### config.mk
export PLATFORM = asap7
export DESIGN_NAME = dmem_store_buffer
export DESIGN_NICKNAME = d
export VERILOG_FILES = /design/src/rtl/dmem_store_buffer.sv
export SDC_FILE = /design/constraint.sdc
export NUM_CORES = 1
export LEC_CHECK = 0
export ABC_CLOCK_PERIOD_IN_PS = 1040
export BUFFER_PORTS_ARGS = -buffer_cell BUFx2_ASAP7_75t_R
export CAP_MARGIN = 40
export CORE_ASPECT_RATIO = 1.75
export CORE_MARGIN = 1
export CORE_UTILIZATION = 51
export CORNER = TC
export CTS_CLUSTER_DIAMETER = 25
export DETAILED_ROUTE_END_ITERATION = 7
export PLACE_DENSITY = 0.68
export SLEW_MARGIN = 5
export SYNTH_ARGS = -nofsm -noshare
export SYNTH_HDL_FRONTEND = slang
export SYNTH_SLANG_ARGS = --single-unit
### constraint.sdc
# times in ps, capacitances in fF
create_clock -name clk -period 1040 [get_ports clk]
set_input_delay 156 -clock clk [delete_from_list [all_inputs] [get_ports clk]]
set_output_delay 156 -clock clk [all_outputs]
set_load 1 [all_outputs]
### src/rtl/dmem_store_buffer.sv
// rtl/dmem_store_buffer.sv - posted-store FIFO with load forwarding between MIPS memory stage and a handshaked bus
//
// Purpose: stores are posted into a DEPTH-entry FIFO and drained to the bus in
// the background; loads are forwarded from the youngest matching FIFO entry or
// fetched over the bus while the pipeline is stalled.
//
// Ports:
//   clk, reset_n          pipeline clock, asynchronous active-low reset
//   cpu_we, cpu_re        memory-stage store / load request (store wins if both)
//   cpu_addr, cpu_wdata   byte address (word access), store data
//   cpu_rdata             load data (combinational on hit, rdata_q in RDONE)
//   stall_mem             combinational pipeline freeze
//   bus_req, bus_we       bus request held until bus_ack, direction
//   bus_addr, bus_wdata   word-aligned address and write data
//   bus_ack, bus_rdata    one-cycle completion strobe and read data
module dmem_store_buffer #(
  parameter int DEPTH = 4
) (
  input  logic        clk,
  input  logic        reset_n,
  input  logic        cpu_we,
  input  logic        cpu_re,
  input  logic [31:0] cpu_addr,
  input  logic [31:0] cpu_wdata,
  output logic [31:0] cpu_rdata,
  output logic        stall_mem,
  output logic        bus_req,
  output logic        bus_we,
  output logic [31:0] bus_addr,
  output logic [31:0] bus_wdata,
  input  logic        bus_ack,
  input  logic [31:0] bus_rdata
);

  localparam int PTR_W = $clog2(DEPTH);
  localparam int CNT_W = $clog2(DEPTH + 1);

  typedef enum logic [1:0] {ST_IDLE, ST_WR, ST_RD, ST_RDONE} state_e;

  state_e           state_q, state_d;
  logic [29:0]      fifo_addr_q [DEPTH];
  logic [31:0]      fifo_data_q [DEPTH];
  logic [PTR_W-1:0] head_q, tail_q;
  logic [CNT_W-1:0] count_q, count_d;
  logic [31:0]      rdata_q, rdata_d;
  logic [29:0]      raddr_q, raddr_d;

  logic             full, empty, ld_req, hit, miss, push, pop;
  logic [31:0]      hit_data;
  logic [PTR_W-1:0] idx;
  logic             addr_lsb_unused;

  assign addr_lsb_unused = ^cpu_addr[1:0];

  assign full   = (count_q == CNT_W'(DEPTH));
  assign empty  = (count_q == '0);
  assign ld_req = cpu_re & ~cpu_we;
  assign push   = cpu_we & ~full;
  assign pop    = (state_q == ST_WR) & bus_ack;
  assign miss   = ld_req & ~hit;

  // Walk from oldest to youngest so the last match found is the youngest.
  // The head entry stays visible while it is being drained.
  always_comb begin
    hit      = 1'b0;
    hit_data = '0;
    idx      = '0;
    for (int i = 0; i < DEPTH; i++) begin
      idx = head_q + PTR_W'(i);
      if ((CNT_W'(i) < count_q) && (fifo_addr_q[idx] == cpu_addr[31:2])) begin
        hit      = 1'b1;
        hit_data = fifo_data_q[idx];
      end
    end
  end

  assign count_d = count_q + CNT_W'(push) - CNT_W'(pop);

  always_comb begin
    state_d   = state_q;
    raddr_d   = raddr_q;
    rdata_d   = rdata_q;
    bus_req   = 1'b0;
    bus_we    = 1'b0;
    bus_addr  = '0;
    bus_wdata = '0;
    case (state_q)
      ST_IDLE: begin
        // A waiting load outranks draining the store queue.
        if (miss) begin
          state_d = ST_RD;
          raddr_d = cpu_addr[31:2];
        end else if (!empty) begin
          state_d = ST_WR;
        end
      end
      ST_WR: begin
        bus_req   = 1'b1;
        bus_we    = 1'b1;
        bus_addr  = {fifo_addr_q[head_q], 2'b00};
        bus_wdata = fifo_data_q[head_q];
        if (bus_ack) state_d = ST_IDLE;
      end
      ST_RD: begin
        bus_req  = 1'b1;
        bus_addr = {raddr_q, 2'b00};
        if (bus_ack) begin
          rdata_d = bus_rdata;
          state_d = ST_RDONE;
        end
      end
      ST_RDONE: state_d = ST_IDLE;
      default:  state_d = ST_IDLE;
    endcase
  end

  // CPU-side outputs are forced low while reset is held, even with a request present.
  always_comb begin
    stall_mem = 1'b0;
    cpu_rdata = '0;
    if (reset_n) begin
      stall_mem = (cpu_we & full) | (miss & (state_q != ST_RDONE));
      if (ld_req) begin
        if (state_q == ST_RDONE) cpu_rdata = rdata_q;
        else if (hit)            cpu_rdata = hit_data;
      end
    end
  end

  always_ff @(posedge clk or negedge reset_n) begin
    if (!reset_n) begin
      state_q <= ST_IDLE;
      head_q  <= '0;
      tail_q  <= '0;
      count_q <= '0;
      rdata_q <= '0;
      raddr_q <= '0;
    end else begin
      state_q <= state_d;
      count_q <= count_d;
      rdata_q <= rdata_d;
      raddr_q <= raddr_d;
      if (push) tail_q <= tail_q + PTR_W'(1);
      if (pop)  head_q <= head_q + PTR_W'(1);
    end
  end

  // Entry storage needs no reset: validity is tracked by head/count only.
  always_ff @(posedge clk) begin
    if (push) begin
      fifo_addr_q[tail_q] <= cpu_addr[31:2];
      fifo_data_q[tail_q] <= cpu_wdata;
    end
  end

endmodule
==> results of run 1 <==
-- worst min path at each step --
stage               slack [ps]           to   startpoint  cells after the start
floorplan                   68  raddr_q[25]  raddr_q[25]                      2
global placement            70  raddr_q[23]  raddr_q[23]                      2
detailed placement          70  raddr_q[25]  raddr_q[25]                      2
CTS                         69  raddr_q[25]  raddr_q[25]                      2
global route                72  raddr_q[23]  raddr_q[23]                      2
finish                      70  raddr_q[25]  raddr_q[25]                      2
-- timing repair --
| action | in CTS | in global routing |
|---|---|---|
| hold buffers | 0 | 0 |
| resized for setup | 0 | 1 |
| endpoints found under the setup margin | 0 | 6 |
-- registers in the layout (all words and copies together) (netlist names) --
register / cells
fifo_data_q: 128
head_q: 2
raddr_q: 30
tail_q: 2
count_q: 3
rdata_q: 32
fifo_addr_q: 120
state_q: 2
-- layout by cell type (no fill, tap or decap), types with 8 or more instances in the layout --
cell           n
AOI21x1       68
AO21x2        30
BUFx6f         9
INVx1        134
OR2x2         28
BUFx3         28
NAND2x1      242
NOR3x1        16
AO32x1        23
OR4x1         47
OAI21x1       55
AO22x1        34
AO221x1       12
OR5x1         17
AND3x1        59
OA211x2       72
AND2x2       268
AOI211x1       8
DFFHQNx1     248
BUFx16f       20
XNOR2x2       62
OR3x1         51
NOR2x1       366
AO21x1       497
OA21x2       240
BUFx2        197
DFFASRHQNx1   71
TIEHIx1       71
OAI22x1       48
-- power by group --
group          leakage (nW)  internal (mW)  switching [mW]
sequential             69.6          0.695           0.186
combinational           219           1.08            1.12
clock                  10.9          0.134           0.136
-- stage by stage --
stage | std cells | hold WS (ps) | utilization | instance area (µm²) | setup slack [ps]
2_1_floorplan | 3096 | 67.7 | - | 358 | 350
3_3_place_gp | 3315 | 69.8 | 0.527 | 362 | 182
3_5_place_dp | 3322 | 69.5 | 0.531 | 365 | 175
4_1_cts | 3354 | 69.4 | 0.542 | 372 | 72.9
5_1_grt | 3357 | 72.0 | 0.543 | 373 | 34.5
6_report | 3357 | 69.6 | 0.543 | 373 | 34.2
-- final cells by class --
type / count / area (µm²)
clock buffer: 25 / 6.50
fill: 3682 / 314
inverter: 136 / 6.08
tie: 73 / 3.19
sequential: 319 / 99.2
timing repair buffer: 244 / 21.8
tap: 256 / 7.46
clock inverter: 7 / 0.919
multi-input combinational: 2297 / 228
-- synthesized netlist by cell type, types with 2 or more instances --
library cell	n	area, µm²
AO21x1	497	43.5
NOR2x1	366	32.0
AND2x2	268	23.4
DFFHQNx1	248	72.3
NAND2x1	243	21.3
OA21x2	240	24.5
BUFx2	211	15.4
INVx1	134	5.86
OA211x2	72	8.40
DFFASRHQNx1	71	26.9
AOI21x1	68	7.93
XNOR2x2	62	9.94
AND3x1	59	5.16
OAI21x1	55	6.42
OR3x1	51	4.46
OAI22x1	48	7.00
OR4x1	47	4.80
BUFx3	36	3.15
AO22x1	34	4.46
AO21x2	30	3.06
OR2x2	28	2.45
AO32x1	23	2.68
OR5x1	17	1.98
NOR3x1	16	2.57
AO221x1	12	1.75
BUFx6f	11	1.60
BUFx4f	10	1.17
AOI211x1	8	1.40
AND4x1	7	0.714
AND5x1	7	0.816
AOI22x1	7	1.02
XOR2x2	7	1.12
AO211x2	6	1.40
AOI221x1	5	1.02
NAND3x1	4	0.642
AO222x2	3	0.525
BUFx12f	3	0.787
OA22x2	2	0.292
-- metal layers --
metal	vias up	routed length (µm)
M7	-	0
M1	10400	-
M3	1639	5100
M2	15000	2980
M4	235	859
M6	0	0
M5	0	568
-- logic make-up (layout without fill, tap and decap cells) --
family	Yosys count	in the layout
AND/OR/NAND/NOR	1114	1114
XOR/XNOR	69	69
buffers and inverters	407	412
AO/OA/AOI/OAI	1113	1113
flip-flops	319	319
adder cells (fa/ha/maj)	1	1
other	2	73
-- worst min-delay path, cell delays in order (launching register included) --
cell and delay [ps]:
DFFASRHQNx1 53, INVx1 10, AO21x1 21
==> summary.txt, run 1 <==
Routed WL -> 9.50 mm
Clk buf depth -> 3
Fraction of registers with async set/reset -> 0.223
Register area share after synthesis -> 0.280
Lkg Pwr -> 299 nW
Gp weighted congestion -> 0.676
Antenna Nets Post-Route -> 0
Starting Density -> 0.517
Fmax -> 994 MHz
Die height -> 36.9 µm
Post-synthesis adder-cell area fraction -> 0.000575
Core ar. -> 687 µm²
Total Power -> 3.36 mW
GR Util M3 -> 0.314
CP max stage cell -> DFFASRHQNx1
WS Path Type -> reg2out
Post-synthesis xor/xnor area fraction -> 0.0312
Drt initial violations -> 607
Top Usage Layer GRT -> M3
Hold WC Path Type -> reg2reg
PD cells -> 9000 mW/mm²
Area added between synthesis and finish -> 5.03%
Grt M4 use -> 0.0230
Grt ovf -> 0
Worst Setup EP -> cpu_rdata[5]
Crit path buffers/inverters -> 3
First-pass GRT wire length -> 13.9 mm
Fin nets -> 3191
Die X -> 21.9 µm
Critical path arrival -> 850 ps
M2 usage -> 0.267
Final min period -> 1006 ps
Avg Vias per Cell -> 8.12
Drt wl/cell -> 2.83 µm
Worst path top cell family by delay -> simple AND/OR/NAND/NOR gates
Simple-gate share of the synthesized area -> 0.283
Crit-path max FO -> 138
Ant diodes -> 0
Die area -> 810 µm²
Yosys Warn Count -> 1
Endpoints failing hold -> 0
Netlist Area Pre-Place -> 355 µm²
CTS H-Tree Depth -> 1
Cts bufs inserted -> 18
Main synth FF type -> DFFHQNx1
Drt first pass iters -> 4
Mapped Cells -> 3025
Port buffer count -> 195
Compound-gate portion of the synthesized area -> 0.327
Max-cap violations -> 0
Clock slew at reported path FFs -> 18 ps
Req. time, crit path -> 884 ps
Cell repeated most along the worst path -> OR5x1
Row Count -> 128
IO Count -> 200
Postcts setup bufs -> 0
CP Launch Type -> flop
Worst skew pair latency -> 94 ps
Worst R2R Path Depth -> 13
Layout cell share with drive strength beyond 1 -> 0.323
Pin count of the biggest net entering global routing -> 169
Final setup fails -> 0
Reg2reg end -> raddr_q[1]
Syn Area/Cell -> 0.117 µm²
Main combinational cell family by area after synthesis -> compound AO/OA/AOI/OAI gates
Slew HR -> 0.0844
Vias in the first global route -> 24500
Dpl hpwl -> 6.87 mm
Peak supply drop -> 3680 µV
CP Cell Sequence -> BUFx10 -> AND2x2 -> AO21x1 -> AO32x1 -> OR5x1 -> OR5x1 -> OR3x1 -> OR2x2 -> BUFx6f -> AND3x1 -> OA211x2 -> AO21x2 -> BUFx2
Skew final -> 11.0 ps
R2R setup slack -> 299 ps
Via count -> 27300
Slew Viols, Final -> 0
Worst setup EP type -> primary output
Status -> finished clean
Setup TNS -> 0 ps
Worst slew pin tran -> 293 ps
TritonCTS clock tree -> done
GRT Overall Usage -> 0.137
Final Cycle Share -> 0.967
Crit path launch -> head_q[0]
R2R Path Start -> head_q[0]
Root Driver -> BUFx8
Distinct cells, synth -> 47
Worst path depth -> 13
Yosys reg bits -> 319
DRC Markers -> 0
Slowest Stage Delay on Critical Path -> 91 ps
RSZ-0062 raised after global routing -> false
Sink Count -> 319
Power figures use the tool's default switching activity.
==> run 2: changes to the inputs <==
--- a/config.mk
+++ b/config.mk
@@ -12,6 +12,7 @@
 export CORE_MARGIN = 1
 export CORE_UTILIZATION = 51
 export CORNER = TC
+export CTS_BUF_LIST = BUFx8_ASAP7_75t_R
 export CTS_CLUSTER_DIAMETER = 25
 export DETAILED_ROUTE_END_ITERATION = 7
 export PLACE_DENSITY = 0.68
==> run 2 against run 1 <==
Critical path depth unchanged; cell count up 1.2%; largest cell class unchanged; fmax up 0.27%; highest routed layer unchanged; sequential cell count unchanged.
==> summary.txt, run 2 (synthesized netlist as in run 1, its figures left out) <==
Status -> finished clean
Lkg Pwr -> 301 nW (+0.58%)
Sink Count -> 319 (unchanged)
Hold_sp -> raddr_q[25]
Peak supply drop -> 3530 µV (-4.0%)
First-pass GRT wire length -> 14.0 mm (+0.93%)
Setup TNS -> 0 ps (unchanged)
Port buffer count -> 195 (unchanged)
Most frequent cells in the layout -> AO21x1, NOR2x1, AND2x2
Row Count -> 128 (unchanged)
Post-CTS Resized -> 0 (unchanged)
Drt wl/cell -> 2.83 µm (about the same)
TritonCTS clock tree -> done
R2R setup slack -> 295 ps (-3 ps)
Layout cell share with drive strength beyond 1 -> 0.327 (+0.00385)
Gp weighted congestion -> 0.676 (unchanged)
Postcts setup bufs -> 0 (unchanged)
Leading cell type in the layout, fill and taps excluded -> AO21x1
Fmax -> 997 MHz (+0.27%)
Hold_buf cts -> 0 (unchanged)
Hold WC Path Type -> reg2reg
Cts bufs inserted -> 39 (+21)
Root Driver -> BUFx8
R2R Path Start -> head_q[0]
IO Count -> 200 (unchanged)
Slew Viols, Final -> 0 (unchanged)
Routed WL -> 9.61 mm (+1.1%)
Area added between synthesis and finish -> 5.69%
PD cells -> 9040 mW/mm² (+0.47%)
Die area -> 810 µm² (unchanged)
Grt ovf -> 0 (unchanged)
Skew final -> 7.08 ps (-3.92 ps)
Via count -> 27500 (+0.68%)
Starting Density -> 0.517 (unchanged)
Critical path arrival -> 847 ps (-3 ps)
Drt first pass iters -> 4 (unchanged)
Req. time, crit path -> 884 ps (about the same)
Reg2reg end -> raddr_q[1]
Drt initial violations -> 612 (+0.82%)
Max-cap violations -> 0 (unchanged)
Avg Vias per Cell -> 8.08 (-0.50%)
Max reg flops -> 128 (unchanged)
Clk buf depth -> 3 (unchanged)
Finished Layout Cells -> 3397 (+1.2%)
Endpoints failing hold -> 0 (unchanged)
Most flop-heavy register -> fifo_data_q
CTS H-Tree Depth -> 2 (+1)
Pin count of the biggest net entering global routing -> 169 (unchanged)
Final min period -> 1003 ps (-2.71 ps)
GRT Overall Usage -> 0.139 (+0.00188)
DRC Markers -> 0 (unchanged)
Core ar. -> 687 µm² (unchanged)
Clock slew at reported path FFs -> 16 ps (-3 ps)
Worst skew pair latency -> 90 ps (-4 ps)
Final setup fails -> 0 (unchanged)
Worst R2R Path Depth -> 13 (unchanged)
Die height -> 36.9 µm (unchanged)
RSZ-0062 raised after global routing -> false
Dpl hpwl -> 6.87 mm (unchanged)
Final Cycle Share -> 0.965 (-0.00260)
Worst setup EP type -> primary output
Fin nets -> 3212 (+0.66%)
WS Path Type -> reg2out
Crit-path max FO -> 100 (-28%)
Placed insts -> 3322 (unchanged)
Worst slew pin tran -> 318 ps (+25.4 ps)
Worst Hold Path Cells -> 2 (unchanged)
Sink of the worst hold path -> raddr_q[25]
Top flop regs -> fifo_data_q: 128 flops, fifo_addr_q: 120 flops, rdata_q: 32 flops
Antenna Nets Post-Route -> 0 (unchanged)
Slew HR -> 0.00502 (-0.0794)
Vias in the first global route -> 24800 (+1.3%)
Die X -> 21.9 µm (unchanged)
Ant diodes -> 0 (unchanged)
CP Launch Type -> flop
==> run 2: cell types whose count changed in the layout (fill, tap and decap cells not counted) <==
cell,previous run,this run
NAND2x2,1,0
BUFx2,197,195
INVx6,2,0
INVx4,1,2
BUFx10,6,4
BUFx16f,20,4
INVx1,134,148
INVx2,0,4
INVx5,2,0
CKINVDCx5p33,1,0
INVx3,2,4
NAND2x1,242,243
BUFx4f,1,0
BUFx8,4,49
==> run 2: area by class of cell <==
| cell class | instances | area [µm²] |
|---|---|---|
| fill | 3712 | 312 |
| sequential | 319 | 99.2 |
| clock inverter | 23 | 1.24 |
| timing repair buffer | 244 | 21.8 |
| tie | 73 | 3.19 |
| tap | 256 | 7.46 |
| clock buffer | 49 | 8.57 |
| inverter | 136 | 6.08 |
| multi-input combinational | 2297 | 228 |
==> run 2: per-layer routing <==
metal	global-route usage	wire (µm)	vias up
M2	0.264	2960	15100
M7	0	0	-
M1	-	-	10500
M5	0.0622	643	0
M3	0.314	5120	1630
M4	0.0284	883	261
M6	0	0	0
==> run 2: power by group <==
part / leakage [nW] / total, mW / internal [mW] / switching [mW]
Clock: 12.7 / 0.305 / 0.164 / 0.141
Combinational: 219 / 2.21 / 1.08 / 1.12
Sequential: 69.6 / 0.883 / 0.697 / 0.186
Total: 301 / 3.39 / 1.95 / 1.45
==> run 2: worst max path at each step <==
stage	start	cells past startpoint	slack, ps	end
2_1_floorplan	cpu_addr[23]	13	350	cpu_rdata[22]
3_3_place_gp	head_q[0]	13	182	cpu_rdata[9]
3_5_place_dp	head_q[0]	13	175	cpu_rdata[9]
4_1_cts	head_q[0]	13	73	cpu_rdata[9]
5_1_grt	head_q[0]	13	33	cpu_rdata[5]
6_report	head_q[0]	13	37	cpu_rdata[5]
==> run 2: worst max-delay path: stages (launching register included) <==
cell         delay [ps]
DFFASRHQNx1          89
INVx8                40
BUFx3                72
AO21x1               28
AO32x1               32
OR5x1                54
OR5x1                57
OR3x1                41
OR2x2                81
BUFx6f               54
AND3x1               27
OA211x2              33
AO21x2               28
BUFx2                19
==> run 2: metrics by stage <==
stage / total power [mW] / setup WS (ps) / hold slack (ps) / utilization / cell area (µm²)
2_1_floorplan: 2.80 / 350 / 67.7 / - / 358
3_3_place_gp: 3.02 / 182 / 69.8 / 0.527 / 362
3_5_place_dp: 3.07 / 175 / 69.5 / 0.531 / 365
4_1_cts: 3.37 / 73.0 / 70.1 / 0.545 / 374
5_1_grt: 3.50 / 32.9 / 71.7 / 0.546 / 375
6_report: 3.39 / 36.9 / 70.1 / 0.546 / 375
